## src/rtl/mips_pkg.sv

```systemverilog
// Shared definitions for the multicycle MIPS control path.
// Holds the opcode constants, the 4-bit control state encoding, and the
// alu_op / pc_source / alu_src_b select codes used by the control FSM
// and its output decoder.
package mips_pkg;

    // Instruction opcodes (instruction[31:26]) handled by the control FSM.
    localparam logic [5:0] OP_RTYPE = 6'd0;
    localparam logic [5:0] OP_J     = 6'd2;
    localparam logic [5:0] OP_BEQ   = 6'd4;
    localparam logic [5:0] OP_ADDI  = 6'd8;
    localparam logic [5:0] OP_LW    = 6'd35;
    localparam logic [5:0] OP_SW    = 6'd43;

    // Control FSM states; encodings 12..15 are unused.
    typedef enum logic [3:0] {
        S_FETCH    = 4'd0,
        S_DECODE   = 4'd1,
        S_MEMADR   = 4'd2,
        S_MEMREAD  = 4'd3,
        S_MEMWB    = 4'd4,
        S_MEMWRITE = 4'd5,
        S_EXECUTE  = 4'd6,
        S_ALUWB    = 4'd7,
        S_BRANCH   = 4'd8,
        S_ADDIEX   = 4'd9,
        S_ADDIWB   = 4'd10,
        S_JUMP     = 4'd11
    } state_t;

    // alu_op codes passed to the ALU control.
    localparam logic [1:0] ALU_ADD   = 2'b00;
    localparam logic [1:0] ALU_SUB   = 2'b01;
    localparam logic [1:0] ALU_FUNCT = 2'b10;

    // pc_source select codes.
    localparam logic [1:0] PCSRC_ALU    = 2'b00;
    localparam logic [1:0] PCSRC_ALUOUT = 2'b01;
    localparam logic [1:0] PCSRC_JUMP   = 2'b10;

    // alu_src_b select codes.
    localparam logic [1:0] SRCB_REG     = 2'b00;
    localparam logic [1:0] SRCB_FOUR    = 2'b01;
    localparam logic [1:0] SRCB_IMM     = 2'b10;
    localparam logic [1:0] SRCB_IMM_SH2 = 2'b11;

    // True when the opcode is one the FSM knows how to sequence.
    function automatic logic is_supported(input logic [5:0] op);
        return (op == OP_RTYPE) || (op == OP_J) || (op == OP_BEQ) ||
               (op == OP_ADDI)  || (op == OP_LW) || (op == OP_SW);
    endfunction

endpackage

```

## src/rtl/multicycle_control_decode.sv

```systemverilog
// Combinational output decoder for the multicycle control FSM.
// Maps the current state (plus mem_ready, which gates the FETCH-cycle
// register loads) onto the datapath control signals.
// Ports:
//   state      in   current FSM state encoding
//   mem_ready  in   memory completed its access this cycle
//   pc_write .. reg_dst  out  datapath control signals (Moore style)
module multicycle_control_decode
    import mips_pkg::*;
(
    input  logic [3:0] state,
    input  logic       mem_ready,
    output logic       pc_write,
    output logic       pc_write_cond,
    output logic       i_or_d,
    output logic       mem_read,
    output logic       mem_write,
    output logic       mem_to_reg,
    output logic       ir_write,
    output logic [1:0] pc_source,
    output logic [1:0] alu_op,
    output logic       alu_src_a,
    output logic [1:0] alu_src_b,
    output logic       reg_write,
    output logic       reg_dst
);

    always_comb begin
        pc_write      = 1'b0;
        pc_write_cond = 1'b0;
        i_or_d        = 1'b0;
        mem_read      = 1'b0;
        mem_write     = 1'b0;
        mem_to_reg    = 1'b0;
        ir_write      = 1'b0;
        pc_source     = PCSRC_ALU;
        alu_op        = ALU_ADD;
        alu_src_a     = 1'b0;
        alu_src_b     = SRCB_REG;
        reg_write     = 1'b0;
        reg_dst       = 1'b0;

        case (state)
            S_FETCH: begin
                // PC+4 is computed every FETCH cycle, but the IR and PC only
                // load once the instruction word has actually arrived.
                mem_read  = 1'b1;
                alu_src_b = SRCB_FOUR;
                ir_write  = mem_ready;
                pc_write  = mem_ready;
            end
            S_DECODE: begin
                // Speculatively compute the branch target into ALUOut.
                alu_src_b = SRCB_IMM_SH2;
            end
            S_MEMADR: begin
                alu_src_a = 1'b1;
                alu_src_b = SRCB_IMM;
            end
            S_MEMREAD: begin
                mem_read = 1'b1;
                i_or_d   = 1'b1;
            end
            S_MEMWB: begin
                reg_write  = 1'b1;
                mem_to_reg = 1'b1;
            end
            S_MEMWRITE: begin
                mem_write = 1'b1;
                i_or_d    = 1'b1;
            end
            S_EXECUTE: begin
                alu_src_a = 1'b1;
                alu_op    = ALU_FUNCT;
            end
            S_ALUWB: begin
                reg_write = 1'b1;
                reg_dst   = 1'b1;
            end
            S_BRANCH: begin
                alu_src_a     = 1'b1;
                alu_op        = ALU_SUB;
                pc_write_cond = 1'b1;
                pc_source     = PCSRC_ALUOUT;
            end
            S_ADDIEX: begin
                alu_src_a = 1'b1;
                alu_src_b = SRCB_IMM;
            end
            S_ADDIWB: begin
                reg_write = 1'b1;
            end
            S_JUMP: begin
                pc_write  = 1'b1;
                pc_source = PCSRC_JUMP;
            end
            default: ;
        endcase
    end

endmodule

```

## src/rtl/multicycle_control.sv

```systemverilog
// Main control FSM for the multicycle MIPS datapath.
// Sequences the shared memory and ALU over 3..5 states per instruction,
// waits on the memory-ready handshake, and counts retired instructions.
// Ports:
//   clk, reset         clock and synchronous active-high reset
//   opcode             instruction[31:26] from the instruction register
//   mem_ready          memory access completes this cycle
//   pc_write .. reg_dst  datapath control outputs
//   illegal_op         DECODE cycle with an unsupported opcode
//   state_out          current state encoding (debug)
//   instret            retired-instruction count, wraps
module multicycle_control
    import mips_pkg::*;
#(
    parameter int INSTRET_W = 32
) (
    input  logic                 clk,
    input  logic                 reset,
    input  logic [5:0]           opcode,
    input  logic                 mem_ready,
    output logic                 pc_write,
    output logic                 pc_write_cond,
    output logic                 i_or_d,
    output logic                 mem_read,
    output logic                 mem_write,
    output logic                 mem_to_reg,
    output logic                 ir_write,
    output logic [1:0]           pc_source,
    output logic [1:0]           alu_op,
    output logic                 alu_src_a,
    output logic [1:0]           alu_src_b,
    output logic                 reg_write,
    output logic                 reg_dst,
    output logic                 illegal_op,
    output logic [3:0]           state_out,
    output logic [INSTRET_W-1:0] instret
);

    localparam logic [INSTRET_W-1:0] INSTRET_ONE = {{(INSTRET_W-1){1'b0}}, 1'b1};

    state_t                 state_reg;
    state_t                 state_next;
    logic                   retire;
    logic [INSTRET_W-1:0]   instret_reg;

    always_ff @(posedge clk) begin
        if (reset) begin
            state_reg   <= S_FETCH;
            instret_reg <= '0;
        end else begin
            state_reg <= state_next;
            if (retire) begin
                instret_reg <= instret_reg + INSTRET_ONE;
            end
        end
    end

    // Next state and retire strobe. retire marks the last cycle of a
    // legal instruction, i.e. the edge that returns to FETCH.
    always_comb begin
        state_next = state_reg;
        retire     = 1'b0;
        case (state_reg)
            S_FETCH: begin
                if (mem_ready) state_next = S_DECODE;
            end
            S_DECODE: begin
                case (opcode)
                    OP_LW, OP_SW: state_next = S_MEMADR;
                    OP_RTYPE:     state_next = S_EXECUTE;
                    OP_BEQ:       state_next = S_BRANCH;
                    OP_ADDI:      state_next = S_ADDIEX;
                    OP_J:         state_next = S_JUMP;
                    default:      state_next = S_FETCH;
                endcase
            end
            S_MEMADR: begin
                state_next = (opcode == OP_SW) ? S_MEMWRITE : S_MEMREAD;
            end
            S_MEMREAD: begin
                if (mem_ready) state_next = S_MEMWB;
            end
            S_MEMWRITE: begin
                if (mem_ready) begin
                    state_next = S_FETCH;
                    retire     = 1'b1;
                end
            end
            S_EXECUTE: state_next = S_ALUWB;
            S_ADDIEX:  state_next = S_ADDIWB;
            S_MEMWB, S_ALUWB, S_BRANCH, S_ADDIWB, S_JUMP: begin
                state_next = S_FETCH;
                retire     = 1'b1;
            end
            default: state_next = S_FETCH;
        endcase
    end

    multicycle_control_decode u_decode (
        .state         (state_reg),
        .mem_ready     (mem_ready),
        .pc_write      (pc_write),
        .pc_write_cond (pc_write_cond),
        .i_or_d        (i_or_d),
        .mem_read      (mem_read),
        .mem_write     (mem_write),
        .mem_to_reg    (mem_to_reg),
        .ir_write      (ir_write),
        .pc_source     (pc_source),
        .alu_op        (alu_op),
        .alu_src_a     (alu_src_a),
        .alu_src_b     (alu_src_b),
        .reg_write     (reg_write),
        .reg_dst       (reg_dst)
    );

    assign illegal_op = (state_reg == S_DECODE) && !is_supported(opcode);
    assign state_out  = state_reg;
    assign instret    = instret_reg;

endmodule

```

## config.mk

```make
export PLATFORM = ihp-sg13g2
export DESIGN_NAME = multicycle_control
export DESIGN_NICKNAME = d
export VERILOG_FILES = /design/src/rtl/mips_pkg.sv /design/src/rtl/multicycle_control_decode.sv /design/src/rtl/multicycle_control.sv
export SDC_FILE = /design/constraint.sdc
export NUM_CORES = 1
export LEC_CHECK = 0
export BUFFER_PORTS_ARGS = -buffer_cell sg13g2_buf_2
export CAP_MARGIN = 10
export CORE_MARGIN = 22
export CORE_UTILIZATION = 30
export CTS_BUF_LIST = sg13g2_buf_16
export CTS_CLUSTER_DIAMETER = 50
export DETAILED_ROUTE_END_ITERATION = 16
export PLACE_DENSITY = 0.47
export REMOVE_ABC_BUFFERS = 1
export SLEW_MARGIN = 20
export SYNTH_ARGS = -nofsm -noshare
export SYNTH_HDL_FRONTEND = slang
export SYNTH_HIERARCHICAL = 1
export SYNTH_SLANG_ARGS = --single-unit
```

## constraint.sdc

```tcl
create_clock -name clk -period 3 [get_ports clk]
set_input_delay 0.6 -clock clk [delete_from_list [all_inputs] [get_ports clk]]
set_output_delay 0.6 -clock clk [all_outputs]
set_load 0.02 [all_outputs]
```

# == Yosys cells after proc, flatten, opt, wreduce, memory -nomap -nowiden ==
# Index checks and enable logic that the tools add are counted.
# classes
addsub,1
mux,21
n_reduce_logical,17
eq_ne,19
# op_table
op,n
"32-bit by 1-bit adder with 32-bit output, second input constant",1
4-bit case mux with 7 select lines,1
4-bit case mux with 5 select lines,1
"4-bit by 3-bit equality test with 1-bit output, second input constant",4
"4-bit equality test, second input constant",4
"6-bit equality test, second input constant",2
4-bit 2-to-1 mux,3
1-bit 2-to-1 mux,10
"4-bit by 2-bit equality test with 1-bit output, second input constant",2
2-bit case mux with 2 select lines,2
2-bit OR reduction,4
"6-bit by 2-bit equality test with 1-bit output, second input constant",1
"6-bit by 3-bit equality test with 1-bit output, second input constant",1
"6-bit by 4-bit equality test with 1-bit output, second input constant",1
6-bit logical NOT,1
"2-bit inequality test, second input constant",3
2-bit case mux with 3 select lines,1
1-bit logical OR,5
5-bit OR reduction,1
"4-bit by 1-bit equality test with 1-bit output, second input constant",1
4-bit logical NOT,1
1-bit case mux with 2 select lines,2
4-bit OR reduction,1
3-bit 2-to-1 mux,1
4 further kinds,4
# word_totals
output_inout_bits,53
reg_bits,36
elab_cells,60
input_bits,9

# == Depth between registers and ports, before layout ==
# Gate-level depths: netlist (run 1).
# depth
depth_word,8
depth_mapped,8
depth_no_buf,5

# == Modules after synthesis ==
# Netlist (run 1), hierarchy kept.
# by_module_without_submodules
mod,cells_each,seq_area_each_um2,area_per_inst_um2,n_inst
multicycle_control,254,1763.6,3982.5,1
multicycle_control_decode,31,0.0,344.7,1

# == Worst setup path after synthesis (run 1) ==
# No wires, ideal clock.
# synth_timing
kind,input-to-output
start,input opcode[2]
end,output illegal_op
n_path_buf,0
stages,4
arrival_time_ns,1.063
slack_ns,1.337
path_cell_list,xor2_1 o21ai_1 nor2b_1 nor3_1
# synth_between
elab_chain_len,8
# synth_lines
item,line_no,source
"start, declared",multicycle_control.sv:19,"input logic [5:0] opcode,"
6-bit by 2-bit equality test with 1-bit output / 6-bit logical NOT (equally long branches),mips_pkg.sv:49,return (op == OP_RTYPE) || (op == OP_J) || (op == OP_BEQ) ||
1-bit logical OR (3 in series),mips_pkg.sv:49,
1-bit logical OR,mips_pkg.sv:50,(op == OP_ADDI) || (op == OP_LW) || (op == OP_SW);
1-bit logical OR (*),mips_pkg.sv:50,
1-bit logical NOT (*),multicycle_control.sv:117,assign illegal_op = (state_reg == S_DECODE) && !is_supported(opcode);
1-bit logical AND (*),multicycle_control.sv:117,
"end, declared",multicycle_control.sv:34,"output logic illegal_op,"
# Every way passes the cells marked *; elsewhere a longest branch is shown, timed or not.

# == Final worst setup path (run 1) ==
# layout_timing
start,register state_reg[3] (netlist: state_out[3])
end,output pc_source[0]
# layout_between
elab_chain_len,2
# layout_lines
item,line_no,source
"start, declared",multicycle_control.sv:41,state_t state_reg;
"start signal, assigned",multicycle_control.sv:51,state_reg <= state_next;
4-bit equality test,multicycle_control_decode.sv:43,case (state)
2-bit case mux with 2 select lines (*),multicycle_control_decode.sv:43,
"end, declared",multicycle_control.sv:28,"output logic [1:0] pc_source,"
# Marked as above.

==> summary.txt, run 1 <==
Max IR drop VDD -> 3.95 mV
Avg Vias per Cell -> 5.53
RSZ-0062 raised after global routing -> false
Critical path class -> reg2out
Cell count of the worst hold path -> 2
Cells after synthesis -> 285
Yosys top cell area share -> 40.8%
Final setup vio count -> 0
Worst slew margin -> 88.3%
Die outline height -> 164 microns
H-tree depth -> 3
Reg2reg end -> instret[22]
Static Leak -> 0.560 uW
Setup crit start -> state_out[3]
Post-CTS setup buffers -> 0
Crit path DAT -> 1220 ps
Final Cell Area -> 5450 sq um
Clock slew at reported path FFs -> 20 ps
DIE WIDTH -> 164 microns
CP max FO -> 8
Initial antenna violation count -> 0
Root Buffer -> buf_16
Measured slew at the worst slew-check pin -> 293 ps
First-pass GRT wire length -> 13900 microns
Final worst path period share -> 60.7%
Sink Count -> 36
Ys Warns -> 4
R2R Setup Slk -> 1530 ps
Post-synthesis cell area -> 4330 sq um
DRC marker count from the first detailed-route iteration -> 73
Clock Skew -> 0.988 ps
Clk buf depth -> 2
Port Buffers -> 61
Final ANT Viol Nets -> 0
Yosys reg bits -> 36
Diodes inserted -> 0
Number of distinct library cells after synthesis -> 34
Final hold viol count -> 0
Residual DRC -> 0
Reg-to-reg startpoint -> instret[13]
DR pass1 iterations -> 4
Final Max Slew Viols -> 0
Tightest Hold Check Type -> reg2reg
PnR Total Power -> 1350 uW
Max-fanout violation count -> 0
Fraction of layout cells with a size suffix above 1 -> 19.7%
Worst Reg-to-Reg Cells -> 6
Overall die area -> 26900 sq um
Pwr/cell area -> 248 nW/um^2
Synth area leader -> dfrbpq_1
HPWL Detailed -> 7120 microns
Total CTS buffers -> 9
Hold Crit Start -> instret[15]
Clock Latency Late Sink -> 160 ps
Hold buffers post-CTS -> 0
Max reg flops -> 32
WP data required -> 2400 ps
CP Capture Type -> primary output
Largest net degree at the start of global routing -> 9
Mean Syn Cell Area -> 15.2 sq um
I/O pin total -> 62
Area Overhead vs Synth -> 26.0%
Drt total wl -> 9000 microns
Area post-placement -> 5020 sq um
Layout Nets -> 402
Row cnt -> 31
Sequential fraction of the synthesis area -> 40.8%
Post-cts sizing count -> 0
Gr usage total -> 4.66%
Routed WL per cell -> 22.8 microns
Core area -> 14100 sq um
Final min period -> 1820 ps
Fmax -> 549 MHz
Vias in the first global route -> 2229
Via count -> 2185
Hold Path End -> instret[15]
Final setup TNS -> 0 ps
Worst setup SP type -> register
Number of tapcells -> 0
Max capacitance violation total -> 0
CTS tree -> done
GRT Residual Overflow -> 0
Area contributors post-synth -> dfrbpq_1 41%, nor2_1 5.7%, xnor2_1 4.7%
Initial cell density of the core -> 30.8%
Placer Congestion -> 0.515
Status -> complete, no violations
-- kinds of logic after synthesis --
logic type	count (synthesis)	share of synthesized area, %
simple gates	150	33.7
compound gates	40	8.72
flops	36	40.8
buf+inv	34	7.92
xor+xnor	16	5.37
mux	8	3.35
other cells	1	0.168
-- critical path, stage by stage (launching register included) --
cell,delay (ps)
dfrbpq_1,230
buf_1,200
buf_1,200
nand2_1,120
nor3_1,170
buf_2,150
-- cell type report --
class | instances | area, sq um
fillers | 917 | 8610
multi-input cells | 214 | 2210
flip-flops and latches | 36 | 1760
repair buffers | 80 | 691
clock buffers | 9 | 408
tie cells | 36 | 261
inverters | 16 | 92.5
clock inverters | 4 | 21.8
-- synthesized netlist by cell type, drive strengths merged --
cell	n
o21ai	20
nand2b	6
xnor2	14
or2	3
nor2	34
mux2	8
tiehi	1
and3	2
a22oi	2
nand4	7
nand3	10
nand2	20
and2	3
or3	12
inv	16
dfrbpq	36
nor3	20
nor2b	10
nand3b	2
or4	4
nor4	12
buf	18
and4	5
xor2	2
a21oi	16
a221oi	2
-- stage by stage --
stage,utilization (%),setup slack [ps],hold slack [ps],std cells
2_1_floorplan,-,1270,352,302
3_3_place_gp,35.7,1220,318,382
3_5_place_dp,35.7,1220,326,382
4_1_cts,38.8,1150,331,395
5_1_grt,38.8,1040,357,395
6_report,38.8,1180,332,395
-- how the worst max path moves through the flow --
stage                               to  slack (ps)  depth (start not counted)
final                     pc_source[0]        1180                          5
after floorplan              alu_op[0]        1270                          2
after global routing      pc_source[0]        1040                          5
after detailed placement    illegal_op        1220                          6
after CTS                 pc_source[0]        1150                          5
after global placement      illegal_op        1220                          6
-- power by group --
| part | total, uW | switching (uW) | internal, uW |
|---|---|---|---|
| logic | 88.4 | 57.4 | 31.0 |
| registers | 658 | 2.65 | 655 |
| clock network | 605 | 165 | 439 |
-- cell usage in the layout (no fill, tap or decap), types with 3 or more instances in the layout --
| cell | instances |
|---|---|
| o21ai_1 | 20 |
| nor3_1 | 19 |
| tiehi | 36 |
| dfrbpq_1 | 36 |
| nand3_1 | 10 |
| xnor2_1 | 14 |
| a21oi_1 | 16 |
| nor2b_1 | 10 |
| or4_1 | 4 |
| nand2_1 | 20 |
| inv_1 | 19 |
| or2_1 | 3 |
| buf_2 | 61 |
| mux2_1 | 8 |
| nor4_2 | 4 |
| and4_1 | 3 |
| or3_1 | 12 |
| nor4_1 | 8 |
| nand4_1 | 7 |
| buf_16 | 9 |
| nand2b_1 | 6 |
| nor2_1 | 34 |
| and2_1 | 3 |
| buf_1 | 19 |
-- metal layers --
metal	part of all wire (%)	global-route usage (%)	wire, microns	vias up
Metal1	-	-	-	1209
Metal2	52	11.2	4710	948
Metal3	46	7.82	4160	28
Metal4	1.4	0	130	0
Metal5	0	0	0	-
Note: power is estimated with default switching activity, not from simulation.
==> run 2: changes to the inputs <==
--- a/config.mk
+++ b/config.mk
@@ -5,6 +5,7 @@
 export SDC_FILE = /design/constraint.sdc
 export NUM_CORES = 1
 export LEC_CHECK = 0
+export ABC_AREA = 1
 export BUFFER_PORTS_ARGS = -buffer_cell sg13g2_buf_2
 export CAP_MARGIN = 10
 export CORE_MARGIN = 22
@@ -12,7 +13,7 @@
 export CTS_BUF_LIST = sg13g2_buf_16
 export CTS_CLUSTER_DIAMETER = 50
 export DETAILED_ROUTE_END_ITERATION = 16
-export PLACE_DENSITY = 0.47
+export PLACE_DENSITY = 0.48
 export REMOVE_ABC_BUFFERS = 1
 export SLEW_MARGIN = 20
 export SYNTH_ARGS = -nofsm -noshare
==> constraint.sdc (replaced) <==
create_clock -name clk -period 1.7 [get_ports clk]
set_input_delay 0.34 -clock clk [delete_from_list [all_inputs] [get_ports clk]]
set_output_delay 0.34 -clock clk [all_outputs]
set_load 0.02 [all_outputs]
==> summary.txt, run 2 <==
Most instantiated library cell after synthesis -> nand2_1 (was dfrbpq_1)
RSZ-0062 raised after global routing -> false (unchanged)
Final worst path period share -> 89.5%
PnR Total Power -> 2870 uW (was 1350 uW)
Post-synthesis cell area -> 3950 sq um (was 4330 sq um)
Max reg flops -> 32 (unchanged)
Yosys top cell area share -> 44.6% (was 40.8%)
Static Leak -> 0.491 uW (was 0.560 uW)
Tightest Hold Check Type -> reg2reg (unchanged)
Final setup vio count -> 0 (unchanged)
Port Buffers -> 61 (unchanged)
Final Cell Area -> 5330 sq um (was 5450 sq um)
Area post-placement -> 4840 sq um (was 5020 sq um)
Yosys reg bits -> 36 (unchanged)
Most frequent cells in the layout -> 62 x buf_2, 47 x inv_1, 47 x nand2_1 (was 61 x buf_2, 36 x dfrbpq_1, 36 x tiehi)
Vias in the first global route -> 2172 (was 2229)
Gr usage total -> 4.63% (was 4.66%)
Fin util -> 41.1% (was 38.8%)
CP max FO -> 7 (was 8)
Fraction of layout cells with a size suffix above 1 -> 22.5% (was 19.7%)
Sum of routed wire segments on Metal2 -> 4820 microns (was 4710 microns)
Area contributors post-synth -> dfrbpq_1 45%, nand2_1 8.6%, nor3_1 6.7% (was dfrbpq_1 41%, nor2_1 5.7%, xnor2_1 4.7%)
Routed WL per cell -> 19.9 microns (was 22.8 microns)
Layout Nets -> 430 (was 402)
Root Buffer -> buf_16 (unchanged)
Crit path DAT -> 1560 ps (was 1220 ps)
Fin worst setup slack -> 179 ps (was 1180 ps)
DIE WIDTH -> 159 microns (was 164 microns)
Worst setup SP type -> register (unchanged)
WP data required -> 1740 ps (was 2400 ps)
DR pass1 iterations -> 4 (unchanged)
Final hold viol count -> 0 (unchanged)
Fmax -> 657 MHz
Number of distinct library cells after synthesis -> 26 (was 34)
Drt total wl -> 8420 microns (was 9000 microns)
I/O pin total -> 62 (unchanged)
R2R Setup Slk -> 180 ps (was 1530 ps)
Clk buf depth -> 2 (unchanged)
Post-synth top flop -> dfrbpq_1 (unchanged)
Pre-CTS setup slack -> 64.5 ps (was 1220 ps)
Initial cell density of the core -> 30.5% (was 30.8%)
Final ANT Viol Nets -> 0 (unchanged)
Hold buffers post-CTS -> 0 (unchanged)
Core area -> 13000 sq um (was 14100 sq um)
Commonest cells post-synth -> 47 x nand2_1, 43 x inv_1, 36 x dfrbpq_1 (was 36 x dfrbpq_1, 34 x nor2_1, 20 x nand2_1, 20 x o21ai_1, 19 x nor3_1)
Seq. cell area -> 1760 sq um (unchanged)
Fillcell total -> 876 (was 917)
Final min period -> 1520 ps
Clock slew at reported path FFs -> 20 ps (about the same)
DRC marker count from the first detailed-route iteration -> 127 (was 73)
Area Overhead vs Synth -> 34.9% (was 26.0%)
Cells after synthesis -> 298 (was 285)
Worst slew margin -> 91.8% (was 88.3%)
HPWL Detailed -> 6950 microns (was 7120 microns)
Placer Congestion -> 0.518 (was 0.515)
Residual DRC -> 0 (unchanged)
Diodes inserted -> 0 (unchanged)
Number of tapcells -> 0 (unchanged)
Area of the multi-input gates -> 1890 sq um (was 2210 sq um)
Sink Count -> 36 (unchanged)
CTS tree -> done (unchanged)
Synth area leader -> dfrbpq_1 (unchanged)
Avg Vias per Cell -> 5.01 (was 5.53)
Sequential fraction of the synthesis area -> 44.6% (was 40.8%)
Commonest non-fill, non-tap cell in the layout -> buf_2 (unchanged)
Status -> complete, no violations (unchanged)
Total CTS buffers -> 9 (unchanged)
H-tree depth -> 3 (unchanged)
Mean Syn Cell Area -> 13.3 sq um (was 15.2 sq um)
Max-fanout violation count -> 0 (unchanged)
GRT Residual Overflow -> 0 (unchanged)
Row cnt -> 30 (was 31)
DR WL Metal3 -> 3570 microns (was 4160 microns)
Critical path class -> reg2reg (was reg2out)
Ys Warns -> 4 (unchanged)
Final Max Slew Viols -> 0 (unchanged)
Clock Skew -> 1.65 ps (was 0.988 ps)
Die outline height -> 159 microns (was 164 microns)
Worst Reg-to-Reg Cells -> 12 (was 6)
Via count -> 2120 (was 2185)
First-pass GRT wire length -> 13300 microns (was 13900 microns)
Metal4 routed WL -> 32 microns (was 130 microns)
Clock Latency Late Sink -> 160 ps (about the same)
Measured slew at the worst slew-check pin -> 206 ps (was 293 ps)
Max IR drop VDD -> 5.34 mV (was 3.95 mV)
Initial antenna violation count -> 0 (unchanged)
Largest net degree at the start of global routing -> 9 (unchanged)
CP Capture Type -> register (was primary output)
Overall die area -> 25200 sq um (was 26900 sq um)
Pwr/cell area -> 538 nW/um^2 (was 248 nW/um^2)
Cell count of the worst hold path -> 2 (unchanged)
Max capacitance violation total -> 0 (unchanged)
## run 2: changes by cell type after synthesis, sizes merged, moves of 7 or more
cell	previous run	this run
xnor2	14	6
nor3	20	32
mux2	8	0
nand2	20	51
buf	18	7
o21ai	20	10
inv	16	46
nor4	12	3
or3	12	0
nor2	34	41
## run 2: logic make-up (layout without fill, tap and decap cells)
kind of cell / count (synthesis) / in the layout / share of synthesized area [%]
other cells: 1 / 36 / 0.184
compound gates: 31 / 31 / 7.12
buf+inv: 53 / 143 / 7.85
flops: 36 / 36 / 44.6
simple gates: 169 / 169 / 37.3
xor+xnor: 8 / 8 / 2.94
## run 2: area by class of cell
cell class | instances | area share, %
Inverter | 46 | 4.87
Clock inverter | 4 | 0.409
Multi-Input combinational cell | 208 | 35.5
Clock buffer | 9 | 7.66
Sequential cell | 36 | 33.1
Tie cell | 36 | 4.90
Timing Repair Buffer | 84 | 13.6
## run 2: metal layers
layer	GRT usage [%]	share of wire, %
Metal2	11.8	57
Metal3	7.24	42
Metal4	0	0.38
Metal5	0	0
## run 2: critical path, stage by stage (launching register included)
cell	delay, ps
dfrbpq_1	230
nor2_2	130
nand3_1	120
nand2_2	100
inv_2	60
nor3_2	90
nand2_2	70
nor3_2	110
nand3_1	150
nor2_2	130
and2_1	120
nor2_1	40
nor2_2	50
## run 2: worst paths after layout
path,endpoint,start
min,instret[16],instret[16]
max,instret[14],state_out[1]
min reg2reg,instret[16],instret[16]
max reg2reg,instret[14],state_out[1]
## run 2: report_power, final
| group | switching, uW | internal (uW) |
|---|---|---|
| sequential | 24.0 | 1200 |
| combinational | 374 | 206 |
| clock | 289 | 774 |
## run 2: what timing repair did
| item | in CTS | in global routing |
|---|---|---|
| gates resized for setup | 0 | 4 |
| endpoints found under the setup margin | 0 | 9 |
| setup buffers | 0 | 5 |
## run 2: per-stage QoR
stage	hold slack [ps]	setup TNS, ps	instances
4_1_cts	295	0	418
5_1_grt	321	0	423
2_1_floorplan	332	-19.7	326
6_report	297	0	423
3_3_place_gp	287	0	405
3_5_place_dp	289	0	405
